`config.mk`:
```
export PLATFORM = asap7
export DESIGN_NAME = add_div_mix_4_bit
export DESIGN_NICKNAME = d
export VERILOG_FILES = /design/src/rtl/add_div_mix_4_bit.sv
export SDC_FILE = /design/constraint.sdc
export NUM_CORES = 1
export LEC_CHECK = 0
export BUFFER_PORTS_ARGS = -buffer_cell BUFx3_ASAP7_75t_R
export CORE_ASPECT_RATIO = 2
export CORE_MARGIN = 1
export CORE_UTILIZATION = 50
export CORNER = WC
export CTS_BUF_LIST = BUFx2_ASAP7_75t_R
export DETAILED_ROUTE_END_ITERATION = 8
export GPL_TIMING_DRIVEN = 1
export PLACE_DENSITY = 0.72
export SLEW_MARGIN = 0
export SYNTH_ARGS = -nofsm -noshare
export SYNTH_HDL_FRONTEND = slang
export SYNTH_SLANG_ARGS = --single-unit
```
`constraint.sdc`:
```
# times in ps, capacitances in fF
create_clock -name clk -period 718 [get_ports clk]
set_input_delay 35.9 -clock clk [delete_from_list [all_inputs] [get_ports clk]]
set_output_delay 35.9 -clock clk [all_outputs]
set_load 2 [all_outputs]
```
`src/rtl/add_div_mix_4_bit.sv`:
```
// Restoring divider: quotient = product / ((c + d) mod 2^W), one quotient bit per cycle.
// A valid/ready handshake on each side, with a direct path to DONE for a zero divisor.
module add_div_mix_4_bit #(
    parameter int W = 4
) (
    input  logic           clk,
    input  logic           rst_n,
    input  logic           in_valid,
    output logic           in_ready,
    input  logic [2*W-1:0] product,
    input  logic [W-1:0]   c,
    input  logic [W-1:0]   d,
    output logic           out_valid,
    input  logic           out_ready,
    output logic [2*W-1:0] quotient,
    output logic [W-1:0]   remainder,
    output logic           div_by_zero
);
    localparam int DW = 2 * W;
    localparam int CW = $clog2(DW) + 1;

    typedef enum logic [1:0] {IDLE, CALC, DONE} state_t;

    state_t          state;
    logic [W-1:0]    s_r;
    logic [DW-1:0]   dvd;
    logic [W:0]      rem;
    logic [CW-1:0]   cnt;

    logic [W-1:0]    s_in;
    logic [W:0]      pr;
    logic            q_bit;
    logic [W:0]      rem_nxt;
    logic [DW-1:0]   dvd_nxt;
    logic            last_step;

    // Divisor sum wraps, carry discarded.
    assign s_in = c + d;

    // The dividend register shifts its MSB into the partial remainder and
    // collects quotient bits at its LSB, so it holds the quotient after DW steps.
    assign pr        = (rem << 1) | {{W{1'b0}}, dvd[DW-1]};
    assign q_bit     = (pr >= {1'b0, s_r});
    assign rem_nxt   = q_bit ? (pr - {1'b0, s_r}) : pr;
    assign dvd_nxt   = {dvd[DW-2:0], q_bit};
    assign last_step = (cnt == CW'(DW - 1));

    always_ff @(posedge clk or negedge rst_n) begin
        if (!rst_n) begin
            state       <= IDLE;
            s_r         <= '0;
            dvd         <= '0;
            rem         <= '0;
            cnt         <= '0;
            in_ready    <= 1'b0;
            out_valid   <= 1'b0;
            quotient    <= '0;
            remainder   <= '0;
            div_by_zero <= 1'b0;
        end else begin
            case (state)
                IDLE: begin
                    in_ready <= 1'b1;
                    if (in_valid && in_ready) begin
                        in_ready <= 1'b0;
                        s_r      <= s_in;
                        dvd      <= product;
                        rem      <= '0;
                        cnt      <= '0;
                        if (s_in == '0) begin
                            state       <= DONE;
                            out_valid   <= 1'b1;
                            quotient    <= '1;
                            remainder   <= '0;
                            div_by_zero <= 1'b1;
                        end else begin
                            state <= CALC;
                        end
                    end
                end
                CALC: begin
                    rem <= rem_nxt;
                    dvd <= dvd_nxt;
                    cnt <= cnt + 1'b1;
                    if (last_step) begin
                        state       <= DONE;
                        out_valid   <= 1'b1;
                        quotient    <= dvd_nxt;
                        remainder   <= rem_nxt[W-1:0];
                        div_by_zero <= 1'b0;
                    end
                end
                DONE: begin
                    if (out_ready) begin
                        state     <= IDLE;
                        out_valid <= 1'b0;
                        in_ready  <= 1'b1;
                    end
                end
                default: begin
                    state     <= IDLE;
                    out_valid <= 1'b0;
                    in_ready  <= 1'b0;
                end
            endcase
        end
    end
endmodule

```
After elaboration in Yosys (flattened, before gate mapping)
Index checks and enable logic that the tools add are counted.
Widths: inputs -> output; s select.
{"block": "word_totals", "word_cells": 63, "ff_bits": 37}
{"block": "classes", "magnitude_cmp": 1, "bitwise": 2, "n_addsub": 3, "eq_ne": 7, "n_reduce_logical": 10, "n_mux": 30}
{"operator": "$mux 8", "n": 4}
{"operator": "$pmux 8 s2", "n": 2}
{"operator": "$mux 4", "n": 6}
{"operator": "$pmux 4 s2", "n": 3}
{"operator": "$mux 2", "n": 4}
{"operator": "$ne 2x2->1 const B", "n": 4}
{"operator": "$reduce_and 4->1", "n": 2}
{"operator": "$mux 1", "n": 7}
{"operator": "$pmux 1 s3", "n": 2}
{"operator": "$pmux 2 s3", "n": 1}
{"operator": "$reduce_and 2->1", "n": 3}
{"operator": "$ge 5x4->1", "n": 1}
{"operator": "$or 5x1->5", "n": 1}
{"operator": "$add 4x1->4 const B", "n": 1}
{"operator": "$add 4x4->4", "n": 1}
{"operator": "$eq 4x3->1 const B", "n": 1}
{"operator": "$logic_not 4->1", "n": 1}
{"operator": "$sub 4x4->4", "n": 1}
{"operator": "$reduce_and 3->1", "n": 1}
{"operator": "$eq 2x1->1 const B", "n": 1}
{"operator": "$eq 2x2->1 const B", "n": 1}
{"operator": "$logic_not 2->1", "n": 1}
{"operator": "$pmux 1 s2", "n": 1}
{"operator": "$reduce_bool 2->1", "n": 1}
{"operator": "other kinds (2)", "n": 2}

Logic depth before layout (Yosys ltp)
Gate-level depths: netlist of run 1.
{"block": "depth", "word_depth": 5, "ltp_mapped": 9}

Least setup slack after synthesis of run 1
OpenSTA, ideal clock, no wires.
{"block": "synth_path", "path_kind": "reg-to-reg", "from": "reg s_r[1]", "to": "reg rem[2]", "arrival_time_ps": 389.2, "setup_slack_ps": 295.8, "stages_incl_launch_ff": 8, "required_ps": 685.0, "period_less_slack_ps": 422.2, "cell_sequence": "DFFASRHQNx1 -> INVx1 -> OA211x2 -> AO211x2 -> AO21x1 -> XNOR2x1 -> AO32x1 -> BUFx3"}
{"block": "synth_via", "elab_chain_len": 3}
{"element": "start, declared", "line_no": "25", "source": "logic [W-1:0] s_r;"}
{"element": "start signal, assigned", "line_no": "66", "source": "s_r <= s_in;"}
{"element": "$sub 4x4->4 / $ge 5x4->1 (equally long branches)", "line_no": "44, 43"}
{"element": "$mux 4 *", "line_no": "44", "source": "assign rem_nxt = q_bit ? (pr - {1'b0, s_r}) : pr;"}
{"element": "$pmux 4 s2 *", "line_no": "61", "source": "case (state)"}
{"element": "end signal, assigned", "line_no": "82", "source": "rem <= rem_nxt;"}
{"element": "end, declared", "line_no": "27", "source": "logic [W:0] rem;"}
Mark *: on every way between the ends. The rest lies on a longest branch, timed or not.
A chain may end at the register's enable or synchronous reset.

Worst setup path after layout of run 1
{"block": "layout_path", "from": "reg state[0]", "to": "reg rem[3]"}
{"block": "layout_via", "elab_chain_len": 3}
{"element": "start, declared", "line_no": "24", "source": "state_t state;"}
{"element": "start signal, assigned", "line_no": "50", "source": "state <= IDLE;"}
{"element": "start signal, assigned", "line_no": "71", "source": "state <= DONE;"}
{"element": "start signal, assigned", "line_no": "77", "source": "state <= CALC;"}
{"element": "$eq 2x1->1 / $logic_not 2->1 (equally long branches)", "line_no": "61"}
{"element": "$reduce_bool 2->1 (no source line) / $ne 2x2->1 (equally long branches)"}
{"element": "$reduce_and 2->1 (no source line)"}
Parallel ways exist; a longest one is shown, timed or not.

==> results.sh, run 1 <==
export IMPL_outcome="complete, no violations"
export IMPL_wire_per_inst_um=1.54
export IMPL_dieWidth_um=7.74
export IMPL_slowest_stage="NAND2x1"
export IMPL_ys_seq_area_frac=0.425
export IMPL_nets=323
export IMPL_cp_endpoint="rem[3]"
export IMPL_initialDrtViolationCount=63
export IMPL_async_flop_share=1.00
export IMPL_grt_remaining_overflow=0
export IMPL_routed_via_density=5.87
export IMPL_crit_path_end_kind="flop"
export IMPL_p_total_w=0.000283
export IMPL_required_ps=798
export IMPL_synth_cells=226
export IMPL_hold_viol=0
export IMPL_yosys_warnings=1
export IMPL_crit_path_start="state[0]"
export IMPL_drtAntennaViolNets=0
export IMPL_initial_core_util=0.513
export IMPL_fp_row_count=42
export IMPL_reg2reg_slack_ps=226
export IMPL_critPathLaunchType="flop"
export IMPL_drt_pass1_iter_count=2
export IMPL_max_slew_margin=0.118
export IMPL_fin_skew_ps=8.63
export IMPL_r2r_start="state[0]"
export IMPL_reg2reg_depth=5
export IMPL_cts_tree="built"
export IMPL_clk_latency_ps=83
export IMPL_post_cts_resize_count=0
export IMPL_dpl_cell_area_um2=38.7
export IMPL_clk_pin_slew_ps=53
export IMPL_clock_path_buffers=2
export IMPL_num_antenna_cells=0
export IMPL_max_freq_mhz=2030
export IMPL_period_minus_slack_ps=492
export IMPL_place_port_buffers=34
export IMPL_clock_sinks=37
export IMPL_holdCritPathClass="primary input to flop"
export IMPL_dieArea_um2=104
export IMPL_power_density_nw_per_um2=7080
export IMPL_drc_errors=0
export IMPL_io_pins=35
export IMPL_cts_hold_buf=5
export IMPL_setup_viol=0
export IMPL_grt_pass1_wl_um=984
export IMPL_slowest_delay_ps=149
export IMPL_tightest_slew_ps=282
export IMPL_cp_max_fo=23
export IMPL_die_y_um=13.5
export IMPL_report_final_slew_viol_count=0
export IMPL_grt_start_max_net_pins=38
export IMPL_worstPathArrival_ps=572
export IMPL_cts_root_buf="BUFx2"
export IMPL_yosysUniqueCellTypes=41
export IMPL_gr_usage_all_layers=0.0741
export IMPL_htree_levels=2
export IMPL_finalCritPeriodShare=0.685
export IMPL_syn_area_um2=33.0
export IMPL_power_leakage_nw=350
export IMPL_vias=2264
export IMPL_grt_pass1_vias=2193
export IMPL_r2r_end="rem[3]"
export IMPL_synth_area_per_cell_um2=0.146
export IMPL_path_depth=5
export IMPL_hold_start="out_ready"
export IMPL_fin_area_um2=40.0
export IMPL_hpwl_um=456
export IMPL_cts_buffers=5
export IMPL_ys_flop_type="DFFASRHQNx1"
export IMPL_ir_drop_v=0.00366
export IMPL_maxCapViolCount=0
export IMPL_area_growth_pct=21.4
export IMPL_crit_chain="INVx1 -> NAND2x1 -> OR5x1 -> AND4x1 -> OAI21x1"
export IMPL_crit_family="simple AND/OR/NAND/NOR gates"
export IMPL_place_congestion=0.519
export IMPL_core_um2=64.3
export IMPL_drt_wl_total_um=596
export IMPL_path_buf_inv=1
export IMPL_rsz0062_at_grt="no"
export IMPL_drive_gt1_frac=0.318
export IMPL_post_cts_setup_buffer_count=0
export IMPL_path_class="flop to flop"
export IMPL_setup_tns_ps=0
export IMPL_ys_ff_latch=37
-- synthesized netlist by cell type (2+ instances only) --
master / count / area, µm²
NAND2x1: 22 / 1.92
XOR2x2: 2 / 0.321
AO31x2: 2 / 0.467
AND4x1: 8 / 0.816
NOR2x1: 5 / 0.437
XNOR2x2: 2 / 0.321
OA211x2: 10 / 1.17
AO22x1: 2 / 0.262
AND3x1: 3 / 0.262
DFFASRHQNx1: 37 / 14.0
AOI211x1: 2 / 0.350
OR5x1: 2 / 0.233
INVx2: 2 / 0.117
AOI21x1: 20 / 2.33
BUFx2: 8 / 0.583
AO21x1: 15 / 1.31
BUFx3: 2 / 0.175
OR4x1: 3 / 0.306
OAI21x1: 8 / 0.933
AO32x1: 2 / 0.233
FAx1: 2 / 0.408
OR3x1: 3 / 0.262
AND2x4: 2 / 0.292
OA21x2: 11 / 1.12
INVx1: 30 / 1.31
AND2x2: 6 / 0.525
-- cell families (layout without fill, tap and decap cells) --
family,after synthesis,count (layout),share of synthesized area
AOI/OAI and AO/OA,78,78,0.282
and+or+nand+nor,56,56,0.163
buffers and inverters,46,86,0.0858
DFF,37,37,0.425
xor gates and xnor gates,6,6,0.0301
adders and majority gates,2,2,0.0124
other,1,37,0.00133
-- cell type report --
type / instances / area, µm²
well taps: 84 / 2.45
multi-input cells: 142 / 16.1
inverters: 32 / 1.43
tie cells: 37 / 1.62
fillers: 358 / 24.3
flip-flops and latches: 37 / 14.0
clock inverters: 3 / 0.219
repair buffers: 46 / 3.85
clock buffers: 5 / 0.365
-- state kept, by name (all words and copies together), names as in the netlist --
register     flops
remainder        4
out_valid        1
state            2
dvd              8
rem              4
s_r              4
div_by_zero      1
quotient         8
in_ready         1
cnt              4
-- placed cells by master, fill, tap and decap left out, drive strengths merged, types with 3 or more instances in the layout --
master | netlist | layout
OA21 | 11 | 11
AO21 | 15 | 15
BUF | 14 | 51
AND3 | 3 | 3
XNOR2 | 3 | 3
TIEHI | 1 | 37
OR4 | 3 | 3
INV | 32 | 35
DFFASRHQN | 37 | 37
NOR2 | 5 | 5
AND2 | 8 | 8
OA211 | 10 | 10
OR3 | 3 | 3
AOI21 | 20 | 20
XOR2 | 3 | 3
AND4 | 8 | 8
OAI21 | 8 | 8
NAND2 | 23 | 23
-- per-layer routing --
layer | up-vias | global-route usage | routed length [µm]
M7 | - | 0 | 0
M6 | 0 | 0 | 0
M5 | 0 | 0.0293 | 27
M4 | 30 | 0.0273 | 53
M3 | 124 | 0.156 | 319
M2 | 1233 | 0.149 | 195
M1 | 877 | - | -
-- where the power goes --
group,internal (W),switching [W]
registers,0.0000782,0.0000213
clock network,0.00000696,0.0000170
logic,0.0000741,0.0000853
total,0.000159,0.000124
-- how the worst min path moves through the flow --
stage          cells past startpoint       end  slack [ps]
2_1_floorplan                      0    cnt[0]           8
5_1_grt                            4  state[1]          10
6_report                           4  state[1]          16
3_5_place_dp                       1    rem[0]          72
4_1_cts                            4    dvd[6]         0.2
3_3_place_gp                       1    rem[0]          72
-- worst reg2reg max path, delay by kind of cell (launching register included) --
kind                   cells  stage delay [ps]
AND/OR/NAND/NOR            3              290
flip-flops                 1              122
buffers and inverters      1               59
AO/OA/AOI/OAI              1               21
-- metrics by stage --
step                worst slack (ps)  std cells  hold slack [ps]   util
finish                           226        386             16.0  0.622
global route                     207        386             9.94  0.622
CTS                              222        381            0.186  0.617
detailed placement               229        368             71.9  0.602
global placement                 240        368             71.9  0.602
floorplan                        296        262             7.65      -
No activity file was read; power rests on OpenSTA's default activity.
==> run 2, diff against run 1 <==
- ABC_AREA: not set -> 1
- clock period: 718 -> 480 ps (I/O delays scaled with it)
==> run 2 against run 1 <==
Effect of this change:
- count of clock-buffer cells in the layout up 1
- routed wire length fell by 1.8%
- area after synthesis down 1.8%
- critical path type unchanged
==> results.sh, run 2 <==
export IMPL_outcome="complete, no violations"
export IMPL_drt_pass1_iter_count=2
export IMPL_place_congestion=0.502
export IMPL_holdCritPathClass="primary input to flop"
export IMPL_drc_errors=0
export IMPL_maxCapViolCount=0
export IMPL_wire_per_inst_um=1.47
export IMPL_grt_remaining_overflow=0
export IMPL_power_leakage_nw=342
export IMPL_place_port_buffers=34
export IMPL_dieArea_um2=103
export IMPL_clk_latency_ps=80
export IMPL_final_cell_mix="INVx1, DFFASRHQNx1, TIEHIx1"
export IMPL_drt_wl_total_um=585
export IMPL_yosysUniqueCellTypes=29
export IMPL_async_flop_share=1.00
export IMPL_period_minus_slack_ps=446
export IMPL_core_um2=62.2
export IMPL_gr_usage_all_layers=0.0750
export IMPL_htree_levels=2
export IMPL_max_slew_margin=0.216
export IMPL_die_y_um=13.4
export IMPL_routed_via_density=5.59
export IMPL_drtAntennaViolNets=0
export IMPL_drive_gt1_frac=0.294
export IMPL_synth_area_per_cell_um2=0.137
export IMPL_grt_start_max_net_pins=38
export IMPL_clock_path_buffers=2
export IMPL_synthTopCellsByCount="INVx1, DFFASRHQNx1, OAI21x1, NAND2x1, AND3x1"
export IMPL_synth_area_leaders="DFFASRHQNx1, OAI21x1, INVx1"
export IMPL_dieWidth_um=7.69
export IMPL_cp_max_fo=16
export IMPL_num_antenna_cells=0
export IMPL_finalCritPeriodShare=0.929
export IMPL_area_growth_pct=23.2
export IMPL_setup_viol=0
export IMPL_ys_ff_latch=37
export IMPL_synth_cells=236
export IMPL_report_final_slew_viol_count=0
export IMPL_cts_buffers=5
export IMPL_power_density_nw_per_um2=12100
export IMPL_clk_pin_slew_ps=52
export IMPL_crit_path_end_kind="flop"
export IMPL_ir_drop_v=0.00710
export IMPL_ys_seq_area_frac=0.433
export IMPL_final_common_cell="INVx1"
export IMPL_required_ps=526
export IMPL_critPathLaunchType="flop"
export IMPL_grt_pass1_wl_um=985
export IMPL_post_cts_resize_count=0
export IMPL_utilization=0.642
export IMPL_path_class="flop to flop"
export IMPL_yosys_area_top_type="DFFASRHQNx1"
export IMPL_vias=2223
export IMPL_ys_flop_type="DFFASRHQNx1"
export IMPL_hpwl_um=460
export IMPL_max_freq_mhz=2240
export IMPL_initialDrtViolationCount=20
export IMPL_grt_pass1_vias=2219
export IMPL_synth_most_common_cell="INVx1"
export IMPL_fp_row_count=41
export IMPL_dpl_cell_area_um2=38.7
export IMPL_synth_top_area_frac=0.433
export IMPL_tightest_slew_ps=251
export IMPL_fin_area_um2=39.9
export IMPL_yosys_warnings=1
export IMPL_rsz0062_at_grt="no"
export IMPL_place_inst=383
export IMPL_fin_skew_ps=8.94
export IMPL_fin_cells=398
export IMPL_initial_core_util=0.521
export IMPL_setup_tns_ps=0
export IMPL_cts_tree="built"
export IMPL_clock_sinks=37
export IMPL_nets=338
export IMPL_worstPathArrival_ps=492
export IMPL_hold_viol=0
export IMPL_cts_root_buf="BUFx2"
export IMPL_io_pins=35
export IMPL_reg_top3="dvd: 8 flops, quotient: 8 flops"
export IMPL_syn_area_um2=32.4
==> run 2: cell types whose count changed after synthesis, sizes merged, moves of 4 or more <==
| cell | change |
|---|---|
| AND4 | -7 |
| INV | +19 |
| AND3 | +10 |
| OAI21 | +27 |
| OA21 | -6 |
| AOI21 | -11 |
| BUF | -4 |
==> run 2: cell type report <==
class                           instances  area, µm²
Sequential cell                        37       14.0
Inverter                               51       2.35
Fill cell                             354       22.3
Tap cell                               82       2.39
Clock inverter                          1     0.0583
Multi-Input combinational cell        137       15.0
Clock buffer                            6      0.437
Tie cell                               37       1.62
Timing Repair Buffer                   47       4.02
==> run 2: final timing paths <==
check                                start            to  slack [ps]  cells after the start
worst max-delay path              state[1]     out_valid          34                      7
worst min-delay path            product[7]        dvd[7]          10                      3
worst max register to register    state[1]     out_valid          34                      7
worst min register to register      dvd[0]        dvd[0]          82                      1
max in group asynchronous            rst_n  remainder[2]         387                      3
min in group asynchronous            rst_n      in_ready          29                      3
==> run 2: cell families (layout without fill, tap and decap cells) <==
group | count (synthesis) | in the layout | share of synthesized area
other | 1 | 37 | 0.00135
buffers and inverters | 61 | 105 | 0.103
AND/OR/NAND/NOR | 54 | 54 | 0.157
XOR/XNOR | 10 | 10 | 0.0500
AO/OA/AOI/OAI | 71 | 71 | 0.243
adder cells (fa/ha/maj) | 2 | 2 | 0.0126
flip-flops | 37 | 37 | 0.433
==> run 2: report_power, final <==
part / switching [W] / leakage (nW) / internal, W
clock: 0.0000219 / 6.36 / 0.0000104
combinational: 0.000175 / 249 / 0.000133
sequential: 0.0000218 / 87.0 / 0.000120
==> run 2: stage by stage <==
step | total power, W | hold WS, ps | setup WS, ps
after detailed placement | 0.000449 | 59.9 | 23.0
after floorplan | 0.000407 | -4.25 | 65.3
after global routing | 0.000505 | 1.46 | 19.2
final | 0.000482 | 9.79 | 33.9
after global placement | 0.000447 | 60.5 | 30.2
after CTS | 0.000482 | 3.33 | 12.7
==> run 2: layer usage <==
layer / vias to the layer above / track usage / routed length (µm) / share of wire
M1: 859 / - / - / -
M2: 1233 / 0.130 / 176 / 0.30
M3: 100 / 0.172 / 340 / 0.58
M4: 31 / 0.0247 / 38 / 0.065
M5: 0 / 0.0339 / 29 / 0.050
M6: 0 / 0 / 0 / 0
M7: - / 0 / 0 / 0
==> run 2: what timing repair did <==
item	CTS	global route
setup buffers	0	1
endpoints found under the setup margin	0	2
endpoints found under the hold margin	39	1
hold buffers	5	2
==> run 2: critical path, stage by stage, from the launching register on <==
cell and delay [ps]:
DFFASRHQNx1 132, NAND2x2 39, AO21x2 39, AND2x4 53
AND2x4 39, OAI21x1 15, BUFx3 58, NAND2x1 34
==> run 3, diff against run 2 <==
- GPL_TIMING_DRIVEN: 1 -> 0
==> run 3 against run 2 <==
Effect of this change:
- first-iteration DRC count increased by 130%
- largest cell class unchanged
- count of clock-buffer cells in the layout unchanged
- hold slack got worse by 1.1 ps
- die area unchanged
- final area increased by 0.73%
- critical path depth increased by 1
- clock skew decreased by 1.5 ps
- register-to-register slack got worse by 13 ps
- fmax decreased by 2.7%
- utilization increased by 0.47 points
- cell count increased by 0.50%
==> results.sh, run 3 (synthesis results as in run 2) <==
export IMPL_outcome="complete, no violations"
export IMPL_path_depth=8
export IMPL_drt_pass1_iter_count=3
export IMPL_num_antenna_cells=0
export IMPL_slowest_stage="DFFASRHQNx1"
export IMPL_period_minus_slack_ps=459
export IMPL_reg2reg_depth=8
export IMPL_reg_top3="dvd: 8 flops, quotient: 8 flops"
export IMPL_drc_errors=0
export IMPL_r2r_start="state[1]"
export IMPL_reg2reg_slack_ps=21
export IMPL_die_y_um=13.4
export IMPL_path_buf_inv=3
export IMPL_r2r_end="quotient[5]"
export IMPL_clk_pin_slew_ps=51
export IMPL_power_density_nw_per_um2=12200
export IMPL_fin_area_um2=40.2
export IMPL_hold_viol=0
export IMPL_io_pins=35
export IMPL_dpl_cell_area_um2=39.3
export IMPL_switching_share=0.450
export IMPL_seq_area_um2=14.0
export IMPL_place_congestion=0.508
export IMPL_max_freq_mhz=2180
export IMPL_cp_common_cell="OAI21x1"
export IMPL_path_class="flop to flop"
export IMPL_initialDrtViolationCount=46
export IMPL_crit_path_end_kind="flop"
export IMPL_fill_cells=355
export IMPL_drive_gt1_frac=0.299
export IMPL_finalCritPeriodShare=0.956
export IMPL_final_cell_mix="INVx1, DFFASRHQNx1, TIEHIx1"
export IMPL_area_growth_pct=24.1
export IMPL_seq_power_share=0.288
export IMPL_cp_endpoint="quotient[5]"
export IMPL_grt_pass1_vias=2240
export IMPL_setup_viol=0
export IMPL_grt_remaining_overflow=0
export IMPL_vias=2228
export IMPL_clock_sinks=37
export IMPL_tightest_slew_ps=251
export IMPL_post_cts_resize_count=0
export IMPL_comb_power_share=0.645
export IMPL_multiInputGateArea_um2=15.0
export IMPL_nets=340
export IMPL_fin_cells=400
export IMPL_maxCapViolCount=0
export IMPL_drtAntennaViolNets=0
export IMPL_hpwl_um=467
export IMPL_clk_latency_ps=79
export IMPL_crit_family="flip-flops"
export IMPL_grt_pass1_wl_um=1000
export IMPL_fp_row_count=41
export IMPL_clock_path_buffers=2
export IMPL_cts_tree="built"
export IMPL_grt_start_max_net_pins=38
export IMPL_place_port_buffers=34
export IMPL_p_sw_w=0.000221
export IMPL_setup_tns_ps=0
export IMPL_holdCritPathClass="primary input to flop"
export IMPL_required_ps=531
export IMPL_crit_path_start="state[1]"
export IMPL_initial_core_util=0.521
export IMPL_final_common_cell="INVx1"
export IMPL_dieArea_um2=103
export IMPL_cts_buffers=5
export IMPL_max_slew_margin=0.217
export IMPL_routed_via_density=5.57
export IMPL_intPower_w=0.000270
export IMPL_worstPathArrival_ps=509
export IMPL_crit_chain="INVx2 -> NOR2x1 -> INVx3 -> AO21x1 -> AND2x4 -> OAI21x1 -> BUFx6f -> OAI21x1"
export IMPL_place_inst=388
export IMPL_slowest_delay_ps=132
export IMPL_gr_usage_all_layers=0.0764
export IMPL_fin_skew_ps=7.41
export IMPL_report_final_slew_viol_count=0
export IMPL_cp_max_fo=10
export IMPL_critPathLaunchType="flop"
export IMPL_power_leakage_nw=350
export IMPL_htree_levels=2
export IMPL_cts_root_buf="BUFx2"
export IMPL_ir_drop_v=0.00647
export IMPL_p_clk_frac=0.066
export IMPL_dieWidth_um=7.69
export IMPL_rsz0062_at_grt="no"
export IMPL_core_um2=62.2
export IMPL_wire_per_inst_um=1.49
export IMPL_drt_wl_total_um=597
[run 3: worst min-delay path: stages]
cell     delay [ps]
BUFx3            21
OA211x2          46
AO21x1           28
[run 3: stage by stage]
step / hold slack, ps / util / setup WS (ps) / total power [W]
global route: 0.426 / 0.646 / 2.96 / 0.000513
detailed placement: 60.6 / 0.633 / 24.0 / 0.000461
CTS: 5.44 / 0.646 / 17.0 / 0.000494
global placement: 61.0 / 0.633 / 26.9 / 0.000458
floorplan: -4.25 / - / 65.3 / 0.000407
finish: 8.66 / 0.646 / 21.3 / 0.000492
[run 3: worst min path at each step]
| stage | start | end | cells after the start | slack [ps] |
|---|---|---|---|---|
| final | product[7] | dvd[7] | 3 | 9 |
| after global routing | product[2] | dvd[2] | 3 | 0.4 |
| after CTS | product[2] | dvd[2] | 3 | 5 |
| after detailed placement | rst_n | in_ready | 1 | 61 |
| after global placement | product[0] | dvd[0] | 3 | 61 |
| after floorplan | rst_n | cnt[0] | 0 | -4 |
[run 3: final cells by class]
type | count | area share
clock inverter | 1 | 0.00145
sequential | 37 | 0.349
tap | 82 | 0.0595
tie | 37 | 0.0403
multi-input combinational | 137 | 0.373
buffer | 10 | 0.0243
timing repair buffer | 39 | 0.0831
inverter | 51 | 0.0584
clock buffer | 6 | 0.0109
[run 3: repair_timing]
item                      in CTS  in global routing
setup buffers                  0                  0
hold endpoints to repair      39                  0
hold buffers                   5                  0
[run 3: metal layers]
layer,GRT usage,wire (µm),part of all wire,up-vias
M6,0,0,0,0
M5,0.0347,29,0.049,0
M3,0.175,347,0.58,108
M7,0,0,0,-
M4,0.0202,42,0.070,29
M1,-,-,-,863
M2,0.138,177,0.30,1228
[run 3: power by group through the flow]
stage	registers [W]	clock network (W)	logic (W)
global route	0.000144	0.0000355	0.000334
floorplan	0.000141	0	0.000266
finish	0.000142	0.0000327	0.000317
global placement	0.000143	0	0.000315
CTS	0.000142	0.0000333	0.000319
detailed placement	0.000144	0	0.000317
